File: config.mk
export PLATFORM = ihp-sg13g2
export DESIGN_NAME = sr_puf_eval_ctrl
export DESIGN_NICKNAME = d
export VERILOG_FILES = /design/src/rtl/sr_puf_eval_ctrl.sv
export SDC_FILE = /design/constraint.sdc
export NUM_CORES = 1
export LEC_CHECK = 0
export ABC_AREA = 1
export BUFFER_PORTS_ARGS = -buffer_cell sg13g2_buf_4
export CORE_AREA = 18 18 105 108
export CTS_BUF_LIST = sg13g2_buf_8
export DETAILED_ROUTE_END_ITERATION = 10
export DIE_AREA = 0 0 123 126
export PLACE_DENSITY = 0.91
export RECOVER_POWER = 25
export SYNTH_ARGS = -nofsm -noshare
export SYNTH_HDL_FRONTEND = slang
export SYNTH_SLANG_ARGS = --single-unit
File: constraint.sdc
create_clock -name clk_i -period 1.6 [get_ports clk_i]
set_input_delay 0.16 -clock clk_i [delete_from_list [all_inputs] [get_ports clk_i]]
set_output_delay 0.16 -clock clk_i [all_outputs]
set_load 0.01 [all_outputs]
File: src/rtl/sr_puf_eval_ctrl.sv
// SR-latch PUF evaluation controller: excite, release, settle, sample.
// Majority-votes NUM_EVAL evaluations of one cell and returns the result.
//
// Ports:
//   clk_i, rst_n_i         clock, synchronous active-low reset
//   start_i, challenge_i   request + cell index (taken only in IDLE)
//   busy_o                 accept..response consumed
//   puf_a_o, puf_b_o       per-cell latch inputs (1 = hold)
//   puf_r_i                per-cell latch outputs (asynchronous)
//   resp_o, unstable_o     voted bit, non-unanimous flag
//   ones_cnt_o, err_o      evaluations that read 1, bad challenge
//   resp_valid_o/ready_i   response handshake
module sr_puf_eval_ctrl #(
  parameter int NUM_CELLS  = 8,
  parameter int SEL_W      = 3,
  parameter int EXCITE_CYC = 4,
  parameter int SETTLE_CYC = 16,
  parameter int NUM_EVAL   = 7
) (
  input  logic                 clk_i,
  input  logic                 rst_n_i,
  input  logic                 start_i,
  input  logic [SEL_W-1:0]     challenge_i,
  output logic                 busy_o,
  output logic [NUM_CELLS-1:0] puf_a_o,
  output logic [NUM_CELLS-1:0] puf_b_o,
  input  logic [NUM_CELLS-1:0] puf_r_i,
  output logic                 resp_o,
  output logic                 unstable_o,
  output logic [7:0]           ones_cnt_o,
  output logic                 err_o,
  output logic                 resp_valid_o,
  input  logic                 resp_ready_i
);

  localparam int CMAX  = (EXCITE_CYC > SETTLE_CYC) ?
                         EXCITE_CYC : SETTLE_CYC;
  localparam int CYC_W = $clog2(CMAX + 1);

  localparam logic [CYC_W-1:0] EX_LAST = CYC_W'(EXCITE_CYC - 1);
  localparam logic [CYC_W-1:0] ST_LAST = CYC_W'(SETTLE_CYC - 1);
  localparam logic [7:0]       EVALS   = 8'(NUM_EVAL);
  localparam logic [7:0]       HALF    = 8'(NUM_EVAL / 2);
  localparam logic [SEL_W:0]   NCELL   = (SEL_W + 1)'(NUM_CELLS);

  localparam logic [2:0] S_IDLE   = 3'd0;
  localparam logic [2:0] S_EXCITE = 3'd1;
  localparam logic [2:0] S_SETTLE = 3'd2;
  localparam logic [2:0] S_SAMPLE = 3'd3;
  localparam logic [2:0] S_DONE   = 3'd4;

  logic [2:0]           state_q, state_d;
  logic [SEL_W-1:0]     sel_q, sel_d;
  logic [CYC_W-1:0]     cyc_q, cyc_d;
  logic [7:0]           eval_q, eval_d;
  logic [7:0]           ones_q, ones_d;
  logic [NUM_CELLS-1:0] puf_q, puf_d;
  logic                 sync1_q, sync2_q;
  logic                 busy_q, busy_d;
  logic                 resp_q, resp_d;
  logic                 unst_q, unst_d;
  logic                 err_q, err_d;
  logic                 valid_q, valid_d;

  logic [NUM_CELLS-1:0] chal_oh;
  logic [NUM_CELLS-1:0] sel_oh;
  logic                 r_mux;
  logic                 bad_chal;

  // Out-of-range selects decode to no cell at all.
  always_comb begin
    chal_oh = '0;
    sel_oh  = '0;
    r_mux   = 1'b0;
    for (int i = 0; i < NUM_CELLS; i++) begin
      chal_oh[i] = (challenge_i == SEL_W'(i));
      sel_oh[i]  = (sel_q == SEL_W'(i));
      if (sel_q == SEL_W'(i)) r_mux = puf_r_i[i];
    end
  end

  assign bad_chal = ({1'b0, challenge_i} >= NCELL);

  always_comb begin
    state_d = state_q;
    sel_d   = sel_q;
    cyc_d   = cyc_q;
    eval_d  = eval_q;
    ones_d  = ones_q;
    puf_d   = puf_q;
    busy_d  = busy_q;
    resp_d  = resp_q;
    unst_d  = unst_q;
    err_d   = err_q;
    valid_d = valid_q;
    unique case (state_q)
      S_IDLE: begin
        if (start_i) begin
          sel_d  = challenge_i;
          cyc_d  = '0;
          eval_d = '0;
          ones_d = '0;
          busy_d = 1'b1;
          resp_d = 1'b0;
          unst_d = 1'b0;
          err_d  = bad_chal;
          if (bad_chal) begin
            state_d = S_DONE;
            valid_d = 1'b1;
          end else begin
            state_d = S_EXCITE;
            puf_d   = ~chal_oh;
          end
        end
      end
      S_EXCITE: begin
        if (cyc_q == EX_LAST) begin
          cyc_d   = '0;
          puf_d   = '1;
          state_d = S_SETTLE;
        end else begin
          cyc_d = cyc_q + 1'b1;
        end
      end
      S_SETTLE: begin
        if (cyc_q == ST_LAST) begin
          cyc_d   = '0;
          state_d = S_SAMPLE;
        end else begin
          cyc_d = cyc_q + 1'b1;
        end
      end
      S_SAMPLE: begin
        ones_d = ones_q + {7'd0, sync2_q};
        eval_d = eval_q + 8'd1;
        if (eval_d == EVALS) begin
          state_d = S_DONE;
          valid_d = 1'b1;
          resp_d  = (ones_d > HALF);
          unst_d  = (ones_d != 8'd0) && (ones_d != EVALS);
        end else begin
          state_d = S_EXCITE;
          puf_d   = ~sel_oh;
        end
      end
      S_DONE: begin
        if (resp_ready_i) begin
          state_d = S_IDLE;
          valid_d = 1'b0;
          busy_d  = 1'b0;
        end
      end
      default: state_d = S_IDLE;
    endcase
  end

  always_ff @(posedge clk_i) begin
    if (!rst_n_i) begin
      state_q <= S_IDLE;
      sel_q   <= '0;
      cyc_q   <= '0;
      eval_q  <= '0;
      ones_q  <= '0;
      puf_q   <= '1;
      sync1_q <= 1'b0;
      sync2_q <= 1'b0;
      busy_q  <= 1'b0;
      resp_q  <= 1'b0;
      unst_q  <= 1'b0;
      err_q   <= 1'b0;
      valid_q <= 1'b0;
    end else begin
      state_q <= state_d;
      sel_q   <= sel_d;
      cyc_q   <= cyc_d;
      eval_q  <= eval_d;
      ones_q  <= ones_d;
      puf_q   <= puf_d;
      sync1_q <= r_mux;
      sync2_q <= sync1_q;
      busy_q  <= busy_d;
      resp_q  <= resp_d;
      unst_q  <= unst_d;
      err_q   <= err_d;
      valid_q <= valid_d;
    end
  end

  // One register feeds both inputs so a and b release on the same edge.
  assign puf_a_o      = puf_q;
  assign puf_b_o      = puf_q;
  assign busy_o       = busy_q;
  assign resp_o       = resp_q;
  assign unstable_o   = unst_q;
  assign ones_cnt_o   = ones_q;
  assign err_o        = err_q;
  assign resp_valid_o = valid_q;

endmodule

==> results of run 1 <==
==> state kept, by name, indices dropped and copies added, names as in the netlist, 3 cells and up <==
name and flops:
puf_a_o 8, sel_q 3, cyc_q 5, eval_q 8, ones_cnt_o 8, state_q 3
==> synthesized netlist by cell type <==
cell type,number
a21o_1,1
a21oi_1,38
a221oi_1,5
a22oi_1,2
and3_1,1
buf_1,16
dfrbpq_1,41
inv_1,29
inv_2,1
inv_4,2
nand2_1,57
nand2_2,5
nand2b_1,5
nand3_1,11
nand4_1,11
nor2_1,16
nor2_2,3
nor2b_1,2
nor2b_2,1
nor3_1,19
nor3_2,2
nor4_1,1
o21ai_1,20
tiehi,1
tielo,1
xnor2_1,4
xor2_1,4
==> report_power, final <==
| part | total [mW] | switching (mW) | internal (mW) |
|---|---|---|---|
| Clock | 0.711 | 0.284 | 0.426 |
| Sequential | 1.64 | 0.0728 | 1.56 |
| Combinational | 0.687 | 0.418 | 0.270 |
==> final cells by class <==
class / instances / area share [%]
Clock inverter: 7 / 0.715
Clock buffer: 9 / 3.98
Timing Repair Buffer: 57 / 13.0
Sequential cell: 41 / 37.7
Multi-Input combinational cell: 208 / 35.5
Tie cell: 42 / 5.72
Inverter: 32 / 3.50
==> cells by family (layout without fill, tap and decap cells) <==
family / count (synthesis) / after routing / share of synthesized area (%)
other cells: 2 / 42 / 0.344
simple gates: 134 / 134 / 27.1
flops: 41 / 41 / 47.6
xor+xnor: 8 / 8 / 2.75
buf+inv: 48 / 105 / 7.19
compound gates: 66 / 66 / 15.0
==> final timing paths <==
check | startpoint | end | slack (ns) | cells after the start
hold / removal | rst_n_i | sync2_q | 0.16 | 3
setup reg to reg | eval_q[1] | puf_a_o[1] | 0.13 | 14
setup / recovery | eval_q[1] | puf_a_o[1] | 0.13 | 14
hold reg to reg | sync1_q | sync2_q | 0.26 | 2
==> what timing repair did <==
| action | 4_1_cts | 5_1_grt |
|---|---|---|
| gates resized for setup | 0 | 1 |
| hold buffers | 0 | 0 |
| endpoints found under the setup margin | 0 | 4 |
| setup buffers | 0 | 1 |
==> worst max-delay path, cell delays in order, from the launching register on <==
cell      delay (ns)
dfrbpq_1        0.22
nand2_2         0.08
nor2_2          0.09
nand2_2         0.08
nor2_2          0.09
nand2_2         0.08
xnor2_1         0.13
nor2_2          0.07
nand2_2         0.07
nor2b_2         0.09
inv_4           0.04
nand2_2         0.07
buf_2           0.12
a21oi_1         0.07
o21ai_1         0.05
==> routing by layer <==
| metal | track usage (%) | share of wire [%] |
|---|---|---|
| Metal2 | 21.5 | 56 |
| Metal3 | 10.5 | 40 |
| Metal4 | 0 | 4.1 |
| Metal5 | 0 | 0 |
==> run_results.csv, run 1 <==
group,metric,value,unit
clocking,htree_levels,3,
cells_and_area,nNetsFinal,406,
timing,holdWs,0.159,ns
clocking,root_buffer,"buf_8",
synthesis,synth_seq_cells,41,
timing,setup_viol,0,
synthesis,ys_top_cells_by_area,"dfrbpq_1 (48%), nand2_1 (9.8%), a21oi_1 (8.2%), o21ai_1 (4.3%), nor3_1 (4.1%)",
die,start_util,56.1,%
routing,wirelength,8280,um
place,portBuffers,42,
place,gp_congestion,0.487,
synthesis,syn_inst,299,
die,die_y,126,um
timing,slew_headroom,88.4,%
setup_path,cp.required,1.64,ns
timing,fin_skew,0.00346,ns
cells_and_area,final_cell_mix,"nand2_1 (57), dfrbpq_1 (41), tiehi (41)",
clocking,cts_buffers,9,
global_routing,grt_pass1_vias,2199,
timing,max_freq,679,MHz
timing,rsz0062_at_grt,"false",
pwr,power_density,569,mW/mm2
die,boundaryPins,44,
pwr,ir_drop,6.02,mV
cells_and_area,fillerInstances,357,
die,die_w,123,um
clocking,cts.path.max_buffers,2,
die,row_count,23,
cells_and_area,area_growth,26.5,%
setup_path,arrival,1.52,ns
timing,post-route-min-period,1.47,ns
place,dp_slack,0.0953,ns
cells_and_area,final_common_cell,"nand2_1",
pwr,total_power,3.04,mW
global_routing,antenna_found_initial,0,
clocking,clk_pin_slew_worst_paths,0.03,ns
routing,metal3_wirelength,3310,um
routing,routed-wl-metal4,341,um
setup_path,path_class,"flop to flop",
place,dp_hpwl,6650,um
die,coreArea,0.00751,mm2
setup_path,critPathLaunchType,"flop",
routing,drc,0,
cells_and_area,final_core_util,71.0,%
synthesis,yosys.area.top_type,"dfrbpq_1",
routing,drt-initial-drc-count,125,
die,taps,0,
timing,worstMarginPinSlew,0.290,ns
timing,finalSetupTns,0,ns
cells_and_area,drive_gt1_share,12.6,%
routing,dr.pass1.iters,4,
outcome,status,"finished, final reports clean",
global_routing,gr-total-overflow,0,
routing,wl_metal2,4620,um
clocking,clk_latency,0.17,ns
setup_path,crit_path_max_fanout,6,
clocking,cts_tree,"done",
place,place_inst,379,
synthesis,yosysTopAreaCellShare,47.6,%
cells_and_area,final_cells,396,
cells_and_area,design_area,0.00533,mm2
global_routing,grt_pass1_wl,13400,um
timing,drv_fanout,0,
routing,wire_per_inst,20.9,um
run,cap_viol_max_count,0,
routing,num_vias,2259,
routing,viasPerCell,5.70,
timing,setup_slack,0.127,ns
synthesis,syn_avg_cell_area,14.1,um2
min_path,min_path_type,"input port to flop",
routing,ant_nets,0,
synthesis,synth.distinct_cells,27,
cells_and_area,n_antenna_cell,0,
place,dpl_cell_area,0.00510,mm2
pwr,leakagePower,166,nW
global_routing,grt_use_total,7.60,%
setup_path,endpoint_kind,"flop",
timing,finalMaxSlewViolations,0,
cells_and_area,multiInputGateArea,0.00189,mm2
timing,hold_violations,0,
global_routing,grt_max_degree,9,
cells_and_area,register_area,0.00201,mm2
die,dieArea,0.0155,mm2
clocking,cts.sinks,41,
timing,fin_crit_sh,92.1,%
synthesis,ys_seq_area_share,47.6,%
synthesis,yosys_warnings,1,
synthesis,netlist_area,0.00422,mm2
(Power assumes the default switching activity.)
==> run 2, diff against run 1 <==
CORE_AREA = 20 20 107 110   (was 18 18 105 108)
CTS_CLUSTER_SIZE = 4   (was default)
DIE_AREA = 0 0 127 130   (was 0 0 123 126)
==> run 2 against run 1 <==
Register-to-register slack barely moved. Utilization barely moved. Combinational power rose by 4.5%. Critical endpoint is now puf_a_o[4]. Critical path depth did not move. Clock power barely moved. Wire length rose by 2.3%. First-iteration DRC count rose by 1.6%. Final area barely moved. Worst hold slack got worse by 0.0022 ns.
==> run_results.csv, run 2 (same netlist as run 1, synthesis figures left out) <==
group,metric,value,unit
timing,rsz0062_at_grt,"false",
clocking,clk_latency,0.17,ns
clocking,clk_pin_slew_worst_paths,0.03,ns
timing,worstMarginPinSlew,0.265,ns
clocking,htree_levels,3,
setup_path,crit_path_max_fanout,6,
timing,hold_violations,0,
die,start_util,56.1,%
routing,num_vias,2274,
routing,viasPerCell,5.73,
die,die_w,127,um
pwr,switching_power,791,uW
timing,fin_crit_sh,91.3,%
setup_path,worst_path_max_delay_cell,"dfrbpq_1",
global_routing,grt_pass1_wl,13500,um
routing,ant_nets,0,
clocking,cts_tree,"done",
die,die_y,130,um
routing,routed-wl-metal4,332,um
pwr,power_density,576,mW/mm2
timing,fin_skew,0.00393,ns
routing,wire_per_inst,21.3,um
timing,finalSetupTns,0,ns
pwr,pwr-share-clk,23.1,%
die,dieArea,0.0165,mm2
setup_path,slowest_delay,0.21,ns
timing,setup_viol,0,
place,place_inst,379,
cells_and_area,n_antenna_cell,0,
cells_and_area,final_common_cell,"nand2_1",
setup_path,cp.required,1.65,ns
pwr,switching_share,25.8,%
pwr,ir_drop,6.50,mV
routing,wirelength,8470,um
clocking,cts_buffers,9,
timing,max_freq,684,MHz
pwr,power_frac_seq,53.5,%
setup_path,path_class,"flop to flop",
setup_path,arrival,1.51,ns
global_routing,grt_pass1_vias,2185,
timing,post-route-min-period,1.46,ns
die,taps,0,
place,dp_hpwl,6700,um
min_path,min_path_type,"input port to flop",
die,coreArea,0.00751,mm2
global_routing,grt_max_degree,9,
routing,drt-initial-drc-count,127,
pwr,internal_power,2.28,mW
pwr,comb_power_share,23.4,%
die,row_count,23,
global_routing,grt_use_total,7.23,%
cells_and_area,area_growth,26.4,%
setup_path,cp_common_cell,"nand2_2",
cells_and_area,design_area,0.00533,mm2
cells_and_area,nNetsFinal,407,
place,gp_congestion,0.488,
routing,metal3_wirelength,3360,um
timing,finalMaxSlewViolations,0,
timing,drv_fanout,0,
setup_path,critPathLaunchType,"flop",
timing,slew_headroom,89.4,%
routing,wl_metal2,4770,um
global_routing,gr-total-overflow,0,
routing,dr.pass1.iters,4,
pwr,leakagePower,166,nW
cells_and_area,fillerInstances,360,
cells_and_area,final_cells,397,
clocking,root_buffer,"buf_8",
clocking,cts.sinks,41,
cells_and_area,final_cell_mix,"nand2_1 (57), tiehi (41), dfrbpq_1 (39)",
clocking,cts.path.max_buffers,2,
die,boundaryPins,44,
setup_path,endpoint_kind,"flop",
global_routing,antenna_found_initial,0,
outcome,status,"finished, final reports clean",
place,portBuffers,42,
run,cap_viol_max_count,0,
setup_path,path_cells,"nand2_2 > nor2_2 > nand2_2 > nor2_2 > nand2_2 > xnor2_1 > nor2_2 > nand2_2 > nor2b_2 > inv_4 > nand2_2 > buf_8 > a21oi_1 > o21ai_1",
place,dpl_cell_area,0.00510,mm2
routing,drc,0,
cells_and_area,drive_gt1_share,13.1,%
==> run 2: worst max-delay path, delay by kind of cell (launching register included) <==
kind	cells	cell delay [ns]
xor gates and xnor gates	1	0.13
AOI/OAI and AO/OA	2	0.10
buffers and inverters	2	0.15
DFF	1	0.21
and+or+nand+nor	9	0.72
==> run 2: routing by layer <==
| metal | share of wire, % | GRT usage [%] |
|---|---|---|
| Metal3 | 40 | 9.64 |
| Metal5 | 0 | 0 |
| Metal4 | 3.9 | 0.111 |
| Metal2 | 56 | 20.4 |
==> run 2: worst paths after layout <==
| kind | slack [ns] | end | cells past startpoint | startpoint |
|---|---|---|---|---|
| setup / recovery | 0.14 | puf_a_o[4] | 14 | eval_q[2] |
| hold / removal | 0.16 | sync2_q | 3 | rst_n_i |
| setup reg to reg | 0.14 | puf_a_o[4] | 14 | eval_q[2] |
| hold reg to reg | 0.26 | sync2_q | 2 | sync1_q |
==> run 2: layout make-up <==
cell class / instances / area [um2] / share of cell area [%]
Clock buffer: 9 / 212 / 3.98
Multi-Input combinational cell: 208 / 1890 / 35.5
Sequential cell: 41 / 2010 / 37.8
Timing Repair Buffer: 58 / 684 / 12.8
Tie cell: 42 / 305 / 5.72
Clock inverter: 7 / 38.1 / 0.715
Inverter: 32 / 187 / 3.51
==> run 2: power groups by stage <==
stage	clock, mW	sequential, mW	combinational (mW)
after floorplan	0	1.65	0.406
after global placement	0	1.65	0.694
after detailed placement	0	1.66	0.723
after CTS	0.728	1.65	0.729
after global routing	0.771	1.65	0.789
final	0.711	1.64	0.718
==> run 2: stage by stage <==
stage	hold slack (ns)	total power [mW]	setup WS [ns]	utilization (%)
finish	0.157	3.07	0.139	70.9
global route	0.155	3.21	0.00335	70.9
CTS	0.151	3.11	0.0498	71.3
detailed placement	0.250	2.38	0.0785	67.9
global placement	0.247	2.35	0.204	67.9
floorplan	0.241	2.05	0.365	-
==> run 2: repair_timing <==
| action | in CTS | in global routing |
|---|---|---|
| endpoints found under the setup margin | 0 | 4 |
| hold buffers | 0 | 0 |
| gates resized for setup | 0 | 4 |
| setup buffers | 0 | 2 |
==> run 3, diff against run 2 <==
ABC_AREA = default   (was 1)
CORE_AREA = 20 20 110 113   (was 20 20 107 110)
DIE_AREA = 0 0 130 133   (was 0 0 127 130)
PLACE_DENSITY = 0.9   (was 0.91)
==> run 3 against run 2 <==
Non-clock buffer count increased by 10. First-iteration DRC count increased by 58%. Clock power is 0.6% lower. Clock skew fell by 0.00087 ns. Sequential power fell by 13%. Worst setup slack improved by 0.13 ns. Largest power group unchanged.
==> run_results.csv, run 3 <==
group,metric,value,unit
outcome,status,"finished, final reports clean",
place,dp_hpwl,7100,um
pwr,ir_drop,4.00,mV
setup_path,r2r-start,"state_q[1]",
setup_path,path_cells,"buf_1 > buf_1 > a221oi_1 > nor4_2 > buf_1 > a21oi_1 > o21ai_1",
timing,hold_violations,0,
min_path,hp-start,"challenge_i[0]",
clocking,cts_hold_buf,0,
timing,setup_viol,0,
routing,ant_nets,0,
place,place_inst,388,
routing,drc,0,
cells_and_area,multiInputGateArea,0.00215,mm2
routing,wl_metal2,5120,um
cells_and_area,drive_gt1_share,9.41,%
timing,post-route-min-period,1.33,ns
setup_path,endpoint_kind,"flop",
timing,slew_headroom,90.6,%
place,gp_congestion,0.514,
synthesis,ys_seq_area_share,44.4,%
cells_and_area,n_antenna_cell,0,
clocking,clk_pin_slew_worst_paths,0.03,ns
die,die_w,130,um
place,portBuffers,42,
synthesis,netlist_top_cells_count,"a21oi_1 (47), dfrbpq_1 (41), nor2_1 (29), o21ai_1 (24)",
clocking,cts_setup_buffers,0,
synthesis,synth_seq_cells,41,
setup_path,r2r_cells,7,
cells_and_area,register_area,0.00201,mm2
timing,finalMaxSlewViolations,0,
timing,finalSetupTns,0,ns
synthesis,netlist_area,0.00452,mm2
synthesis,ys_top_cells_by_area,"dfrbpq_1 (44%), a21oi_1 (9.4%), o21ai_1 (4.8%), nor2_1 (4.7%), buf_1 (3.4%)",
clocking,cts_buffers,9,
cells_and_area,final_core_util,71.5,%
timing,max_freq,751,MHz
synthesis,yosys.area.top_type,"dfrbpq_1",
setup_path,arrival,1.37,ns
routing,drt-initial-drc-count,201,
synthesis,syn_inst,307,
setup_path,worst_path_max_delay_cell,"nor4_2",
die,dieArea,0.0173,mm2
routing,metal3_wirelength,3590,um
synthesis,post-synth-top-count-cell,"a21oi_1",
clocking,cts.path.max_buffers,2,
global_routing,antenna_found_initial,0,
routing,top_layer,"Metal5",
timing,fin_crit_sh,83.3,%
timing,fin_skew,0.00307,ns
global_routing,gr-total-overflow,0,
die,row_count,23,
global_routing,grt_use_total,7.19,%
routing,dr.pass1.iters,4,
pwr,power_density,414,mW/mm2
min_path,whs_path_depth,3,
setup_path,cp_common_cell,"buf_1",
global_routing,grt_max_degree,9,
global_routing,grt_pass1_vias,2327,
routing,num_vias,2415,
clocking,ctsResizeCount,0,
die,coreArea,0.00780,mm2
cells_and_area,nNetsFinal,414,
routing,wire_per_inst,22.3,um
pwr,total_power,2.31,mW
setup_path,path_class,"flop to flop",
min_path,min_path_type,"input port to flop",
clocking,clk_latency,0.17,ns
cells_and_area,final_cell_mix,"a21oi_1 (47), dfrbpq_1 (41), tiehi (41)",
routing,wirelength,9020,um
die,die_y,133,um
synthesis,synthFlopType,"dfrbpq_1",
global_routing,grt_pass1_wl,14300,um
setup_path,cp.required,1.63,ns
clocking,cts.sinks,41,
setup_path,critPathLaunchType,"flop",
cells_and_area,final_common_cell,"a21oi_1",
die,boundaryPins,44,
cells_and_area,final_cells,404,
routing,viasPerCell,5.98,
setup_path,slowest_delay,0.25,ns
clocking,cts_tree,"done",
die,start_util,57.9,%
setup_path,crit_path_start,"state_q[1]",
run,cap_viol_max_count,0,
cells_and_area,area_growth,23.4,%
routing,routed-wl-metal4,287,um
setup_path,crit_path_max_fanout,6,
pwr,leakagePower,166,nW
timing,worstMarginPinSlew,0.236,ns
timing,rsz0062_at_grt,"false",
synthesis,synth.distinct_cells,33,
timing,holdWs,0.174,ns
synthesis,yosysTopAreaCellShare,44.4,%
synthesis,syn_avg_cell_area,14.7,um2
timing,drv_fanout,0,
synthesis,yosys_warnings,1,
die,taps,0,
clocking,root_buffer,"buf_8",
cells_and_area,fillerInstances,383,
clocking,htree_levels,3,
run 3: cell count changes after synthesis, moves of 8 or more:
cell,change
inv_1,-8
nor2_1,+13
nand2_1,-43
a21oi_1,+9
a22oi_1,+12
and2_1,+8
nor3_1,-11
run 3: logic make-up after synthesis:
family | Yosys count | synth area share (%)
AOI/OAI and AO/OA | 96 | 21.0
xor gates and xnor gates | 2 | 0.642
buffers and inverters | 48 | 7.67
DFF | 41 | 44.4
muxes | 4 | 2.49
other | 2 | 0.321
and+or+nand+nor | 114 | 23.5
run 3: power breakdown:
| part | internal, mW | total, mW | switching, mW |
|---|---|---|---|
| Sequential | 1.40 | 1.42 | 0.0171 |
| Clock | 0.426 | 0.707 | 0.281 |
| Combinational | 0.0804 | 0.183 | 0.103 |
run 3: worst paths after layout:
check / endpoint / slack, ns
max reg2reg: puf_a_o[7] / 0.27
min reg2reg: sync2_q / 0.27
min: sel_q[0] / 0.17
max: puf_a_o[7] / 0.27
run 3: per-layer routing:
metal	track usage, %	vias to the layer above
Metal1	-	1261
Metal2	20.2	1095
Metal3	9.91	56
Metal4	0.221	3
Metal5	0	-
run 3: final cells by class:
cell class,instances,area share (%)
Clock buffer,9,3.81
Clock inverter,7,0.683
Inverter,21,2.05
Multi-Input combinational cell,216,38.6
Sequential cell,41,36.0
Tie cell,42,5.47
Timing Repair Buffer,68,13.4
run 3: stage by stage:
stage | setup WS, ns | area [um2]
final | 0.268 | 5580
after global routing | 0.171 | 5580
after CTS | 0.270 | 5630
after detailed placement | 0.285 | 5380
after global placement | 0.362 | 5380
after floorplan | 0.445 | 4810
run 3: critical path: cells and delay by family (launching register included):
kind                   cells  cell delay [ns]
flip-flops                 1             0.23
AO/OA/AOI/OAI              3             0.22
AND/OR/NAND/NOR            1             0.25
buffers and inverters      3             0.50
